$ cat src/rtl/irq_pkg.sv
// Shared defaults and state encoding for the interrupt pending controller.
package irq_pkg;

    localparam int IRQ_N    = 8;
    localparam int IRQ_ID_W = 3;

    typedef enum logic [1:0] {
        IDLE = 2'd0,
        REQ  = 2'd1,
        SERV = 2'd2
    } irq_state_t;

endpackage

$ cat src/rtl/irq_prio_sel.sv
// Combinational highest-index select over an N-bit request vector.
module irq_prio_sel #(
    parameter int N    = 8,
    parameter int ID_W = 3
) (
    input  logic [N-1:0]    i_req,
    output logic [ID_W-1:0] o_id,
    output logic            o_any
);

    // Ascending scan: the last set bit seen is the highest index.
    always_comb begin
        o_id  = '0;
        o_any = 1'b0;
        for (int i = 0; i < N; i++) begin
            if (i_req[i]) begin
                o_id  = ID_W'(i);
                o_any = 1'b1;
            end
        end
    end

endmodule

$ cat src/rtl/irq_pending_ctrl.sv
// Interrupt front end: pending capture, masked priority select, valid/ack + EOI lock.
// Optional build macro IRQ_EDGE_DETECT_EN selects rising-edge capture instead of level capture.
module irq_pending_ctrl
    import irq_pkg::*;
#(
    parameter int N    = IRQ_N,
    parameter int ID_W = IRQ_ID_W
) (
    input  logic            clk,
    input  logic            rst,
    input  logic            en,
    input  logic [N-1:0]    irq_in,
    input  logic [N-1:0]    irq_mask,
    input  logic            irq_ack,
    input  logic            eoi,
    output logic            irq_valid,
    output logic [ID_W-1:0] irq_id,
    output logic [N-1:0]    pending,
    output logic            busy
);

    irq_state_t      r_state;
    irq_state_t      w_state_nxt;
    logic [N-1:0]    r_pending;
    logic [ID_W-1:0] r_id;
    logic [N-1:0]    w_set;
    logic [N-1:0]    w_clr;
    logic [ID_W-1:0] w_sel;
    logic            w_any;
    logic            w_load;

`ifdef IRQ_EDGE_DETECT_EN
    logic [N-1:0] r_irq_d;

    always_ff @(posedge clk or posedge rst) begin
        if (rst) r_irq_d <= '0;
        else     r_irq_d <= irq_in;
    end

    assign w_set = irq_in & ~r_irq_d;
`else
    assign w_set = irq_in;
`endif

    irq_prio_sel #(
        .N    (N),
        .ID_W (ID_W)
    ) u_sel (
        .i_req (r_pending & ~irq_mask),
        .o_id  (w_sel),
        .o_any (w_any)
    );

    // Ack clears only the presented bit; a same-cycle set wins because it is OR-ed in last.
    assign w_clr = (r_state == REQ && irq_ack) ? ({{(N-1){1'b0}}, 1'b1} << r_id) : '0;

    always_ff @(posedge clk or posedge rst) begin
        if (rst) r_pending <= '0;
        else     r_pending <= (r_pending & ~w_clr) | w_set;
    end

    always_ff @(posedge clk or posedge rst) begin
        if (rst)         r_id <= '0;
        else if (w_load) r_id <= w_sel;
    end

    always_ff @(posedge clk or posedge rst) begin
        if (rst) r_state <= IDLE;
        else     r_state <= w_state_nxt;
    end

    always_comb begin
        w_state_nxt = r_state;
        w_load      = 1'b0;
        case (r_state)
            IDLE: begin
                if (en && w_any) begin
                    w_state_nxt = REQ;
                    w_load      = 1'b1;
                end
            end
            REQ:     if (irq_ack) w_state_nxt = SERV;
            SERV:    if (eoi)     w_state_nxt = IDLE;
            default: w_state_nxt = IDLE;
        endcase
    end

    always_comb begin
        irq_valid = (r_state == REQ);
        busy      = (r_state != IDLE);
        irq_id    = r_id;
        pending   = r_pending;
    end

endmodule

$ cat config.mk
export PLATFORM = asap7
export DESIGN_NAME = irq_pending_ctrl
export DESIGN_NICKNAME = d
export VERILOG_FILES = /design/src/rtl/irq_pkg.sv /design/src/rtl/irq_prio_sel.sv /design/src/rtl/irq_pending_ctrl.sv
export SDC_FILE = /design/constraint.sdc
export NUM_CORES = 1
export LEC_CHECK = 0
export ABC_AREA = 0
export BUFFER_PORTS_ARGS = -buffer_cell BUFx2_ASAP7_75t_R
export CAP_MARGIN = 20
export CORE_AREA = 1.5 1.5 7 5.9
export CORNER = TC
export CTS_BUF_LIST = BUFx4_ASAP7_75t_R BUFx8_ASAP7_75t_R
export DETAILED_ROUTE_END_ITERATION = 6
export DIE_AREA = 0 0 8.5 7.4
export PLACE_DENSITY = 0.79
export SLEW_MARGIN = 15
export SYNTH_ARGS = -nofsm -noshare
export SYNTH_HDL_FRONTEND = slang
export SYNTH_SLANG_ARGS = --single-unit
$ cat constraint.sdc
# times in ps, capacitances in fF
create_clock -name clk -period 250 [get_ports clk]
set_input_delay 37.5 -clock clk [delete_from_list [all_inputs] [get_ports clk]]
set_output_delay 37.5 -clock clk [all_outputs]
set_load 5 [all_outputs]
$ cat asap7_excerpts/config.mk
# Excerpt of asap7/config.mk
# A value set with ?= is a default, which the design's own settings replace.
export DONT_USE_CELLS          = *x1p*_ASAP7* *xp*_ASAP7*
export DONT_USE_CELLS          += SDF* ICG*
export IO_PLACER_H             ?= M4
export IO_PLACER_V             ?= M5
export PLACE_DENSITY ?= 0.60
export MIN_ROUTING_LAYER       ?= M2
export MIN_CLK_ROUTING_LAYER   ?= M4
export MAX_ROUTING_LAYER       ?= M7
$ cat asap7_excerpts/tech.lef
# Excerpt of asap7/lef/asap7_tech_1x_201209.lef
LAYER M2
  TYPE ROUTING ;
  DIRECTION HORIZONTAL ;
  WIDTH 0.018 ;
  PITCH 0.045 0.036 ;
END M2
LAYER M3
  TYPE ROUTING ;
  DIRECTION VERTICAL ;
  PITCH 0.036 ;
  WIDTH 0.018 ;
END M3
LAYER M4
  TYPE ROUTING ;
  DIRECTION HORIZONTAL ;
  PITCH 0.048 ;
  WIDTH 0.024 ;
END M4
LAYER M5
  TYPE ROUTING ;
  DIRECTION VERTICAL ;
  PITCH 0.048 ;
  WIDTH 0.024 ;
END M5
LAYER M6
  TYPE ROUTING ;
  DIRECTION HORIZONTAL ;
  PITCH 0.064 ;
  WIDTH 0.032 ;
END M6
LAYER M7
  TYPE ROUTING ;
  DIRECTION VERTICAL ;
  PITCH 0.064 ;
  WIDTH 0.032 ;
  TYPE ROUTING ;
  DIRECTION VERTICAL ;
END M7
# Excerpt of asap7/lef/asap7sc7p5t_28_R_1x_220121a.lef
SITE asap7sc7p5t
  CLASS CORE ;
  SIZE 0.054 BY 0.270 ;
END asap7sc7p5t
$ cat asap7_excerpts/setRC.tcl
# Excerpt of asap7/setRC.tcl
# kohm/um and fF/um, for estimates until the routed wires are extracted.
set_layer_rc -layer M2 -resistance 4.62311E-02 -capacitance 1.84542E-01
set_layer_rc -layer M3 -resistance 3.63251E-02 -capacitance 1.53955E-01
set_layer_rc -layer M4 -resistance 2.03083E-02 -capacitance 1.89434E-01
set_layer_rc -layer M5 -resistance 1.93005E-02 -capacitance 1.71593E-01
set_layer_rc -layer M6 -resistance 1.18619E-02 -capacitance 1.76146E-01
set_layer_rc -layer M7 -resistance 1.25311E-02 -capacitance 1.47030E-01
set_wire_rc -signal -resistance 3.23151E-02 -capacitance 1.73323E-01
set_wire_rc -clock -resistance 5.13971E-02 -capacitance 1.44549E-01
$ cat asap7_excerpts/cells.lib
/* Parts of the Liberty data used for synthesis and timing (excerpt, values as in the source).
   Cells: for some kinds of gate, the type with the most total area after synthesis of the first
   run. Some cells of the worst setup path after layout of the first run are included. Delay tables
   are given for some arcs of that path, cut to the rows and columns near its slews and loads. The
   other tables are samples, cut to their first index points. All files have the units and
   conditions of the first. Other cells, attributes and tables are omitted. */
/* asap7/lib/NLDM/asap7sc7p5t_AO_RVT_TT_nldm_211120.lib.gz */
library (asap7sc7p5t_AO_RVT_TT_nldm_211120) {
  delay_model : table_lookup;
  capacitive_load_unit (1,ff);
  leakage_power_unit : "1pW";
  time_unit : "1ps";
  voltage_unit : "1V";
  nom_temperature : 25;
  nom_voltage : 0.7;
  operating_conditions (PVT_0P7V_25C) {
    process : 1;
    temperature : 25;
    voltage : 0.7;
  }
  power_lut_template (power_template_7x7_x1) {
    variable_1 : input_transition_time;
    variable_2 : total_output_net_capacitance;
  }
  cell (AO21x1_ASAP7_75t_R) {
    area : 0.08748;
    leakage_power () {
      value : 121.333;
    }
    pin (Y) {
      direction : output;
      function : "(A1 * A2) + (B)";
      max_capacitance : 46.08;
      internal_power () {
        related_pin : "B";
        when : "(!A1 * !A2)";
        rise_power (power_template_7x7_x1) {
          index_1 ("5, 10");
          index_2 ("0.72, 1.44, 2.88");
          values ( \
            "0.101072, 0.105126, 0.108445", \
            "0.096912, 0.100737, 0.104178" \
          );
        }
      }
    }
    pin (A1) {
      direction : input;
      capacitance : 0.556025;
    }
    pin (A2) {
      direction : input;
      capacitance : 0.57002;
    }
    pin (B) {
      direction : input;
      capacitance : 0.570737;
    }
  }
}
/* asap7/lib/NLDM/asap7sc7p5t_INVBUF_RVT_TT_nldm_220122.lib.gz */
library (asap7sc7p5t_INVBUF_RVT_TT_nldm_211120) {
  lu_table_template (delay_template_7x7_x1) {
    variable_1 : input_net_transition;
    variable_2 : total_output_net_capacitance;
  }
  cell (BUFx2_ASAP7_75t_R) {
    area : 0.0729;
    pin (Y) {
      direction : output;
      function : "A";
      max_capacitance : 92.16;
      timing () {
        related_pin : "A";
        timing_sense : positive_unate;
        timing_type : combinational;
        cell_rise (delay_template_7x7_x1) {
          index_1 ("10, 20");
          index_2 ("2.88, 5.76");
          values ( \
            "22.2233, 28.3809", \
            "25.515, 31.5351" \
          );
        }
      }
    }
    pin (A) {
      direction : input;
      capacitance : 0.534279;
    }
  }
  cell (INVx1_ASAP7_75t_R) {
    area : 0.04374;
    leakage_power () {
      value : 51.1588;
    }
    pin (Y) {
      direction : output;
      function : "!A";
      max_capacitance : 46.08;
      timing () {
        related_pin : "A";
        timing_sense : negative_unate;
        timing_type : combinational;
        cell_rise (delay_template_7x7_x1) {
          index_1 ("20, 40");
          index_2 ("1.44, 2.88, 5.76, 11.52");
          values ( \
            "15.2686, 21.1646, 32.4575, 55.0418", \
            "20.6986, 28.2361, 39.9619, 62.513" \
          );
        }
      }
    }
    pin (A) {
      direction : input;
      capacitance : 0.619928;
    }
  }
}
/* asap7/lib/NLDM/asap7sc7p5t_OA_RVT_TT_nldm_211120.lib.gz */
library (asap7sc7p5t_OA_RVT_TT_nldm_211120) {
  cell (OAI22x1_ASAP7_75t_R) {
    area : 0.1458;
    leakage_power () {
      value : 175.944;
    }
    pin (Y) {
      direction : output;
      function : "(!A1 * !A2) + (!B1 * !B2)";
      max_capacitance : 46.08;
    }
    pin (A1) {
      direction : input;
      capacitance : 1.07027;
    }
    pin (A2) {
      direction : input;
      capacitance : 1.2082;
    }
    pin (B1) {
      direction : input;
      capacitance : 0.978748;
    }
    pin (B2) {
      direction : input;
      capacitance : 1.12179;
    }
  }
}
/* asap7/lib/NLDM/asap7sc7p5t_SEQ_RVT_TT_nldm_220123.lib */
library (asap7sc7p5t_SEQ_RVT_TT_nldm_220123) {
  lu_table_template (delay_template_7x7) {
    variable_1 : input_net_transition;
    variable_2 : total_output_net_capacitance;
  }
  power_lut_template (passive_power_template_7x1) {
    variable_1 : input_transition_time;
  }
  cell (DFFASRHQNx1_ASAP7_75t_R) {
    area : 0.37908;
    leakage_power () {
      value : 288.555;
    }
    pin (QN) {
      direction : output;
      function : "IQN";
      max_capacitance : 46.08;
      timing () {
        related_pin : "CLK";
        timing_sense : non_unate;
        timing_type : rising_edge;
        cell_fall (delay_template_7x7) {
          index_1 ("10, 20");
          index_2 ("0.72, 1.44, 2.88, 5.76");
          values ( \
            "54.0278, 59.8579, 68.9454, 82.3745", \
            "57.3852, 63.2169, 72.3062, 85.7377" \
          );
        }
      }
    }
    pin (CLK) {
      direction : input;
      capacitance : 0.462899;
      internal_power () {
        when : "(!D * !RESETN * !SETN * !QN)";
        rise_power (passive_power_template_7x1) {
          index_1 ("5, 10");
          values ( \
            "0.267014, 0.264108" \
          );
        }
      }
    }
    pin (D) {
      direction : input;
      capacitance : 0.561679;
    }
    pin (RESETN) {
      direction : input;
      capacitance : 0.73979;
    }
    pin (SETN) {
      direction : input;
      capacitance : 1.07945;
    }
    ff (IQN,IQNN) {
      clear : "!SETN";
      clocked_on : "CLK";
      next_state : "!D";
      preset : "!RESETN";
    }
  }
}
/* asap7/lib/NLDM/asap7sc7p5t_SIMPLE_RVT_TT_nldm_211120.lib.gz */
library (asap7sc7p5t_SIMPLE_RVT_TT_nldm_211120) {
  lu_table_template (delay_template_7x7_x1) {
    variable_1 : input_net_transition;
    variable_2 : total_output_net_capacitance;
  }
  cell (AND2x2_ASAP7_75t_R) {
    area : 0.08748;
    pin (Y) {
      direction : output;
      function : "(A * B)";
      max_capacitance : 92.16;
      timing () {
        related_pin : "B";
        timing_sense : positive_unate;
        timing_type : combinational;
        cell_rise (delay_template_7x7_x1) {
          index_1 ("40, 80");
          index_2 ("1.44, 2.88");
          values ( \
            "29.1856, 32.8519", \
            "35.9253, 39.6315" \
          );
        }
      }
    }
    pin (A) {
      direction : input;
      capacitance : 0.483326;
    }
    pin (B) {
      direction : input;
      capacitance : 0.526322;
    }
  }
  cell (NAND2x1_ASAP7_75t_R) {
    area : 0.08748;
    leakage_power () {
      value : 91.2355;
    }
    pin (Y) {
      direction : output;
      function : "(!A) + (!B)";
      max_capacitance : 46.08;
    }
    pin (A) {
      direction : input;
      capacitance : 0.990183;
    }
    pin (B) {
      direction : input;
      capacitance : 0.990331;
    }
  }
}
======== Use of the excerpt's cells after synthesis of the first run ========
instances and area
  cell              number  total area (um2)
  DFFASRHQNx1       13      4.928
  AO21x1            13      1.137
  NAND2x1           8       0.700
  INVx1             14      0.612
  OAI22x1           4       0.583
  AND2x2            3       0.262
  BUFx2             1       0.073
  other types (13)  24      2.493
  all cells         80      10.789

======== Worst setup path after layout of the first run, arc by arc ========
Loads are pin plus wire capacitance. Wire resistance can move a delay away from a plain table lookup.
start of the path
  path kind ............................... reg2out
  launch clock arrival .................... 48.7 ps
arcs
  cell         arc      edges       input wire delay (ps)  slew at the input (ps)  load (fF)  arc delay (ps)
  DFFASRHQNx1  CLK->QN  rise->fall  0.0                    17.4                    2.33       67.9
  INVx1        A->Y     fall->rise  0.1                    34.8                    4.00       30.7
  AND2x2       B->Y     rise->rise  0.4                    42.6                    1.26       29.1
  BUFx2        A->Y     rise->rise  0.1                    12.3                    5.18       27.5
at the end point
  data arrival time ....................... 205.2 ps
  required time ........................... 212.5 ps
  path slack .............................. 7.3 ps

==> results of run 1 <==
cell families (layout without fill, tap and decap cells):
family	Yosys count	count (layout)	synth area share, %
other	1	13	0.405
AND/OR/NAND/NOR	23	23	21.1
AO/OA/AOI/OAI	25	25	24.9
buffers and inverters	18	54	7.97
flip-flops	13	13	45.7
through the flow:
stage / setup slack (ps) / util, %
final: 7.26 / 67.6
after global routing: 3.77 / 67.6
after CTS: 8.41 / 67.6
after detailed placement: 40.9 / 65.7
after global placement: 45.8 / 65.7
after floorplan: 49.1 / -
power by group:
part | switching, mW | internal, mW | leakage [nW]
logic | 0.0682 | 0.0471 | 8.03
registers | 0.0198 | 0.0757 | 2.58
clock network | 0.0203 | 0.0286 | 0.477
total | 0.108 | 0.151 | 11.1
synthesized netlist by cell type (all sizes together):
master     instances
AND3               1
INV               17
DFFASRHQN         13
NOR2               2
AND4               2
OAI22              4
AND2               3
TIEHI              1
OR4                1
OA21               4
AO32               2
AO222              1
NOR3               1
BUF                1
AO21              13
NAND2              8
OA22               1
NAND3              2
OR2                3
metal layers:
metal | vias to the layer above | track usage [%] | routed length, um
M5 | 0 | 2.18 | 16
M3 | 69 | 10.4 | 118
M4 | 21 | 2.29 | 32
M6 | 0 | 0 | 0
M1 | 350 | - | -
M2 | 480 | 9.92 | 87
M7 | - | 0 | 0
path summary, 6_finish.rpt:
path / to / depth (start not counted) / slack (ps) / startpoint
hold reg to reg: pending[3] / 2 / 79 / pending[3]
max in group asynchronous: pending[6] / 2 / 215 / rst
setup reg to reg: irq_id[1] / 4 / 37 / pending[5]
min in group asynchronous: pending[0] / 2 / 12 / rst
hold / removal: pending[2] / 2 / 6 / irq_in[2]
setup / recovery: irq_valid / 3 / 7 / r_state[0]
critical path: cells and delay by family, from the launching register on:
family                 cells  cell delay (ps)
and+or+nand+nor            1               29
DFF                        1               68
buffers and inverters      2               58
area by class of cell:
class | instances | area, um^2 | area share, %
Tap cell | 30 | 0.875 | 5.86
Tie cell | 13 | 0.569 | 3.81
Timing Repair Buffer | 33 | 2.41 | 16.1
Inverter | 17 | 0.787 | 5.27
Multi-Input combinational cell | 48 | 4.96 | 33.2
Clock buffer | 4 | 0.408 | 2.73
Sequential cell | 13 | 4.93 | 33.0
registers in the layout, summed over array words and instances, names as in the netlist:
signal   cells
pending      8
r_state      2
irq_id       3
==> results.py, run 1 <==
metrics = {
    "timing": {
        "tightest_slew_ps": 114,
        "timing.slew.headroom_pct": 64.4,
        "hold_viol": 0,
        "finalSetupViolCount": 0,
        "rsz0062_at_grt": "no",
        "tns_ps": 0,
        "min_period_ps": 243,
        "finClkSkew_ps": 1.90,
        "whs_ps": 5.51,
        "fin_crit_sh_pct": 97.1,
        "maxSlewViolCount": 0,
        "fmax_mhz": 4120,
    },
    "clock_network": {
        "clk_latency_ps": 49,
        "postCtsSetupRepairBufs": 0,
        "hold_buffers": 0,
        "cts_htree_levels": 1,
        "clock_path_buffers": 2,
        "root_buffer": "BUFx4",
        "numCtsBuffers": 3,
        "clk_pin_slew_worst_paths_ps": 18,
        "ctsResizeCount": 0,
        "cts_tree": "built",
        "clkSinkCount": 13,
    },
    "global_routing": {
        "grt_pass1_vias": 904,
        "grt_max_degree": 14,
        "grt-ovfl-total": 0,
        "grt_pass1_wl_um": 387,
        "grt.total_usage_pct": 5.07,
    },
    "worst_setup_path": {
        "critPathMaxFanout": 5,
        "cp-start-kind": "flip-flop",
        "worstPathCellList": "INVx1 -> AND2x2 -> BUFx2",
        "endpoint_kind": "primary output",
        "cpPeakStageDelay_ps": 68,
        "cp.required_ps": 213,
        "crit_slowest_cell": "DFFASRHQNx1",
        "critical_path_arrival_ps": 205,
        "criticalPathCategory": "reg -> out",
    },
    "yosys": {
        "ys_top_cells_by_area": "DFFASRHQNx1, AO21x1, NAND2x1",
        "synth_top_cell_by_area": "DFFASRHQNx1",
        "yosys_warnings": 1,
        "avgSynthCellArea_um2": 0.135,
        "synth_top_area_share_pct": 45.7,
        "synth_cell_types": 20,
        "synth_area_um2": 10.8,
        "synth_cells": 80,
        "postSynthRegisterBits": 13,
        "ys_seq_area_share_pct": 45.7,
    },
    "cells_and_area": {
        "layoutNonFillerInstCount": 158,
        "final_nets": 150,
        "fin_area_um2": 14.9,
        "drive_gt1_share_pct": 40.6,
        "final_cell_mix": "BUFx2, INVx1, AO21x1, DFFASRHQNx1, TIEHIx1",
        "synthToLayoutAreaGrowth_pct": 38.4,
        "n_fill_cell": 132,
        "diodes": 0,
        "layout_commonest_cell": "BUFx2",
    },
    "power_and_ir_drop": {
        "ir_worst_vdd_mv": 7.01,
        "p_leak_nw": 11.1,
        "power_mw": 0.260,
        "p_per_area_nw_per_um2": 17400,
    },
    "route": {
        "first_pass_iters": 2,
        "drtIter0Drc": 3,
        "via_count": 920,
        "avgRoutedWirePerCell_um": 1.61,
        "drt_wl_total_um": 254,
        "viasPerCell": 5.82,
        "ant_nets": 0,
        "drcViolationCount": 0,
    },
    "floorplan": {
        "start_util_pct": 48.8,
        "coreArea_um2": 22.1,
        "die_area_um2": 62.9,
        "die_h_um": 7.40,
        "num_rows": 15,
        "ios": 34,
        "die_w_um": 8.50,
    },
    "placed_design": {
        "place_inst": 154,
        "portBuffers": 33,
        "gp_congestion": 0.477,
        "hpwl_um": 220,
        "placed_cell_area_um2": 14.5,
    },
    "run": {
        "cap_viol_max_count": 0,
    },
    "outcome": {
        "run_status": "complete, no violations",
    },
    "worst_hold_path": {
        "hold_class": "in -> reg",
    },
}
Power figures use the tool's default switching activity.
==> run 2: changes to the inputs <==
==> constraint.sdc (replaced) <==
# times in ps, capacitances in fF
create_clock -name clk -period 270 [get_ports clk]
set_input_delay 40.5 -clock clk [delete_from_list [all_inputs] [get_ports clk]]
set_output_delay 40.5 -clock clk [all_outputs]
set_load 5 [all_outputs]
==> results.py, run 2 (same netlist as run 1, synthesis figures left out) <==
metrics = {
    "global_routing": {
        "grt_max_degree": 14,
        "grt_pass1_vias": 916,
        "grt.total_usage_pct": 5.17,
        "grt_pass1_wl_um": 392,
        "grt-ovfl-total": 0,
    },
    "timing": {
        "setup_ws_ps": 24.2,
        "maxSlewViolCount": 0,
        "fmax_mhz": 4070,
        "rsz0062_at_grt": "no",
        "tns_ps": 0,
        "timing.slew.headroom_pct": 63.9,
        "finalSetupViolCount": 0,
        "hold_viol": 0,
        "fin_crit_sh_pct": 91.1,
        "min_period_ps": 246,
        "finClkSkew_ps": 1.78,
        "tightest_slew_ps": 116,
    },
    "route": {
        "wl_m2_um": 87,
        "dr_wl_m3_um": 119,
        "wl_m4_um": 31,
        "ant_nets": 0,
        "first_pass_iters": 2,
        "viasPerCell": 5.70,
        "drtIter0Drc": 5,
        "avgRoutedWirePerCell_um": 1.61,
        "via_count": 901,
        "drt_wl_total_um": 255,
        "drcViolationCount": 0,
    },
    "worst_setup_path": {
        "cp-start-kind": "flip-flop",
        "criticalPathCategory": "reg -> out",
        "cp.required_ps": 230,
        "critical_path_arrival_ps": 205,
        "reg2reg_depth": 4,
        "endpoint_kind": "primary output",
        "critPathMaxFanout": 5,
    },
    "power_and_ir_drop": {
        "p_per_area_nw_per_um2": 16100,
        "p_leak_nw": 11.1,
        "ir_worst_vdd_mv": 6.51,
        "power_mw": 0.241,
    },
    "clock_network": {
        "cts_tree": "built",
        "postCtsSetupRepairBufs": 0,
        "cts_htree_levels": 1,
        "numCtsBuffers": 3,
        "clock_path_buffers": 2,
        "clkSinkCount": 13,
        "ctsResizeCount": 0,
        "clk_latency_ps": 49,
        "hold_buffers": 0,
        "root_buffer": "BUFx4",
        "clk_pin_slew_worst_paths_ps": 18,
    },
    "cells_and_area": {
        "final_cell_mix": "BUFx2, INVx1, AO21x1, DFFASRHQNx1, TIEHIx1",
        "synthToLayoutAreaGrowth_pct": 38.4,
        "n_fill_cell": 124,
        "drive_gt1_share_pct": 40.6,
        "largest_reg_flops": 8,
        "diodes": 0,
        "layout_commonest_cell": "BUFx2",
        "fin_util_pct": 67.6,
        "final_nets": 150,
        "fin_area_um2": 14.9,
    },
    "placed_design": {
        "gp_congestion": 0.477,
        "place_ws_ps": 60.4,
        "placed_cell_area_um2": 14.5,
        "portBuffers": 33,
        "hpwl_um": 222,
    },
    "floorplan": {
        "num_rows": 15,
        "die_w_um": 8.50,
        "coreArea_um2": 22.1,
        "start_util_pct": 48.8,
        "ios": 34,
        "die_h_um": 7.40,
        "die_area_um2": 62.9,
    },
    "outcome": {
        "run_status": "complete, no violations",
    },
    "worst_hold_path": {
        "whs_path_depth": 2,
        "hold_class": "in -> reg",
    },
    "run": {
        "cap_viol_max_count": 0,
    },
}
[run 2: critical path: stages, from the launching register on]
cell         delay [ps]
DFFASRHQNx1          68
INVx1                30
AND2x2               29
BUFx2                28
[run 2: final timing paths]
check | from | slack, ps | to
worst max register to register | pending[5] | 56 | irq_id[1]
worst min register to register | pending[3] | 80 | pending[3]
worst max-delay path | r_state[0] | 24 | irq_valid
min in group asynchronous | rst | 15 | pending[0]
worst min-delay path | irq_in[7] | 9 | pending[7]
max in group asynchronous | rst | 231 | pending[6]
[run 2: final cells by class]
cell class | instances | area (um^2) | share of cell area, %
clock buffer | 4 | 0.408 | 2.73
inverter | 17 | 0.787 | 5.27
multi-input combinational | 48 | 4.96 | 33.2
sequential | 13 | 4.93 | 33.0
tap | 30 | 0.875 | 5.86
tie | 13 | 0.569 | 3.81
timing repair buffer | 33 | 2.41 | 16.1
[run 2: through the flow]
stage,hold slack [ps],cells
floorplan,45.9,92
global placement,62.7,154
detailed placement,63.1,154
CTS,8.78,158
global route,7.80,158
finish,8.54,158
[run 2: layer usage]
metal  vias to the layer above  GRT usage [%]  share of wire, %
M1                         350              -                 -
M2                         465           9.79                34
M3                          64           10.8                47
M4                          22           2.29                12
M5                           0           2.39               6.7
M6                           0              0                 0
M7                           -              0                 0
[run 2: power by group]
part | leakage, nW | internal (mW) | switching, mW | total [mW]
Sequential | 2.58 | 0.0701 | 0.0183 | 0.0884
Clock | 0.477 | 0.0265 | 0.0190 | 0.0455
Combinational | 8.03 | 0.0437 | 0.0630 | 0.107
==> run 3: changes to the inputs <==
--- a/config.mk
+++ b/config.mk
@@ -8,13 +8,16 @@
 export ABC_AREA = 0
 export BUFFER_PORTS_ARGS = -buffer_cell BUFx2_ASAP7_75t_R
 export CAP_MARGIN = 20
-export CORE_AREA = 1.5 1.5 7 5.9
+export CORE_AREA = 1.5 1.5 8.1 6.7
 export CORNER = TC
 export CTS_BUF_LIST = BUFx4_ASAP7_75t_R BUFx8_ASAP7_75t_R
 export DETAILED_ROUTE_END_ITERATION = 6
-export DIE_AREA = 0 0 8.5 7.4
-export PLACE_DENSITY = 0.79
+export DIE_AREA = 0 0 9.6 8.2
+export PLACE_DENSITY = 0.59
+export RECOVER_POWER = 100
 export SLEW_MARGIN = 15
 export SYNTH_ARGS = -nofsm -noshare
 export SYNTH_HDL_FRONTEND = slang
+export SYNTH_HIERARCHICAL = 1
+export SYNTH_MINIMUM_KEEP_SIZE = 0
 export SYNTH_SLANG_ARGS = --single-unit
==> results.py, run 3 <==
metrics = {
    "route": {
        "first_pass_iters": 2,
        "via_count": 927,
        "ant_nets": 0,
        "viasPerCell": 5.42,
        "drtIter0Drc": 24,
        "drcViolationCount": 0,
        "drt_wl_total_um": 271,
        "avgRoutedWirePerCell_um": 1.58,
    },
    "power_and_ir_drop": {
        "power_mw": 0.236,
        "p_leak_nw": 11.1,
        "p_sw_mw": 0.100,
        "p_comb_share_pct": 46.7,
        "clkPwrFrac_pct": 17.1,
        "p_int_mw": 0.135,
        "power_frac_seq_pct": 36.2,
        "p_per_area_nw_per_um2": 15400,
        "ir_worst_vdd_mv": 2.35,
        "swShare_pct": 42.6,
    },
    "placed_design": {
        "hpwl_um": 229,
        "gp_congestion": 0.492,
        "portBuffers": 33,
    },
    "yosys": {
        "yosys_warnings": 33,
        "yosys.area_share.simple_pct": 27.0,
        "synth_top_cell_by_area": "DFFASRHQNx1",
        "synthXorXnorAreaFrac_pct": 0,
        "synth-compound-area-share_pct": 15.7,
        "synth_cells": 83,
        "synth.top_cells.by_count": "INVx1, DFFASRHQNx1, NOR2x1, AO21x1, NAND2x1",
        "synth_comb_area_leader": "simple AND/OR/NAND/NOR gates",
        "synth_cell_types": 17,
        "async_reset_ff_share_pct": 100,
        "ys_seq_area_share_pct": 45.7,
        "ys_top_cells_by_area": "DFFASRHQNx1, NOR2x1, INVx1",
        "synth_top_area_share_pct": 45.7,
        "avgSynthCellArea_um2": 0.130,
        "postSynthRegisterBits": 13,
        "synth_area_um2": 10.8,
        "synth-adder-area-share_pct": 0,
        "yosysMostFrequentCell": "INVx1",
        "synthFlopType": "DFFASRHQNx1",
    },
    "floorplan": {
        "ios": 34,
        "die_w_um": 9.60,
        "coreArea_um2": 32.0,
        "die_area_um2": 78.7,
        "start_util_pct": 33.7,
        "die_h_um": 8.20,
        "num_rows": 18,
    },
    "global_routing": {
        "grt_pass1_wl_um": 433,
        "grt_max_degree": 14,
        "grt_pass1_vias": 920,
        "grt.total_usage_pct": 4.46,
        "grt-ovfl-total": 0,
    },
    "timing": {
        "tightest_slew_ps": 113,
        "tns_ps": 0,
        "rsz0062_at_grt": "no",
        "finClkSkew_ps": 2.86,
        "hold_viol": 0,
        "min_period_ps": 256,
        "fmax_mhz": 3900,
        "finalSetupViolCount": 0,
        "maxSlewViolCount": 0,
        "fin_crit_sh_pct": 94.9,
        "timing.slew.headroom_pct": 64.7,
    },
    "clock_network": {
        "cts_tree": "built",
        "postCtsSetupRepairBufs": 0,
        "hold_buffers": 0,
        "clk_latency_ps": 49,
        "numCtsBuffers": 3,
        "clock_path_buffers": 2,
        "clkSinkCount": 13,
        "clk_pin_slew_worst_paths_ps": 19,
        "root_buffer": "BUFx4",
        "cts_htree_levels": 1,
    },
    "run": {
        "cap_viol_max_count": 0,
    },
    "cells_and_area": {
        "layout_commonest_cell": "BUFx2",
        "synthToLayoutAreaGrowth_pct": 41.5,
        "final_cell_mix": "BUFx2, INVx1, DFFASRHQNx1, TIEHIx1, NOR2x1",
        "final_nets": 157,
        "diodes": 0,
        "drive_gt1_share_pct": 37.8,
        "largest_reg_flops": 8,
    },
    "worst_setup_path": {
        "cp-start-kind": "flip-flop",
        "critical_path_arrival_ps": 291,
        "ff2ff_setup_slack_ps": 14,
        "criticalPathCategory": "reg -> reg",
        "critPathMaxFanout": 6,
        "cp.required_ps": 305,
        "endpoint_kind": "flip-flop",
    },
    "worst_hold_path": {
        "hold_class": "in -> reg",
    },
    "outcome": {
        "run_status": "complete, no violations",
    },
}
run 3: final timing paths:
kind | startpoint | depth (start not counted) | to
worst max-delay path | pending[6] | 6 | irq_id[0]
max in group asynchronous | rst | 2 | pending[3]
worst max register to register | pending[6] | 6 | irq_id[0]
worst min-delay path | irq_in[0] | 2 | pending[0]
min in group asynchronous | rst | 2 | irq_id[2]
worst min register to register | pending[0] | 2 | pending[0]
run 3: what timing repair did:
action	CTS	global route
gates resized for setup	0	1
hold endpoints to repair	0	0
setup endpoints to repair	0	4
run 3: layer usage:
layer / GRT usage [%] / routed length [um] / vias up
M1: - / - / 365
M2: 10.1 / 112 / 471
M3: 7.99 / 114 / 72
M4: 2.32 / 30 / 19
M5: 1.62 / 13 / 0
M6: 0 / 0 / 0
M7: 0 / 0 / -
run 3: power by group through the flow:
| stage | clock [mW] | combinational, mW | sequential (mW) |
|---|---|---|---|
| after CTS | 0.0411 | 0.112 | 0.0859 |
| after detailed placement | 0 | 0.111 | 0.0874 |
| after global routing | 0.0431 | 0.115 | 0.0863 |
| after global placement | 0 | 0.110 | 0.0877 |
| after floorplan | 0 | 0.0867 | 0.0856 |
| final | 0.0402 | 0.110 | 0.0853 |
run 3: final cells by class:
class	instances	area (um^2)
Sequential cell	13	4.93
Tie cell	13	0.569
Inverter	20	0.904
Timing Repair Buffer	38	2.83
Fill cell	204	16.8
Multi-Input combinational cell	47	4.62
Clock buffer	3	0.306
Clock inverter	1	0.0583
Tap cell	36	1.05
run 3: cell families (layout without fill, tap and decap cells):
| kind of cell | after synthesis | count (layout) |
|---|---|---|
| compound gates | 16 | 16 |
| buf+inv | 22 | 62 |
| flops | 13 | 13 |
| other cells | 1 | 13 |
| simple gates | 31 | 31 |
run 3: through the flow:
step                      hold WS (ps)  instances  setup slack (ps)  cell area [um^2]  utilization [%]
final                             9.25        171              13.7              15.3             47.7
after CTS                         8.62        171              3.28              15.3             47.7
after floorplan                   45.9         95              10.7              11.3                -
after global placement            62.9        167              7.84              14.9             46.6
after detailed placement          63.2        167              5.87              14.9             46.6
after global routing              8.28        171              5.31              15.3             47.7
run 3: critical path, stage by stage (launching register included):
cell	delay, ps
DFFASRHQNx1	65
NOR2x1	21
OR4x1	38
OR5x1	49
AND4x2	30
NAND2x1	14
OA21x2	22
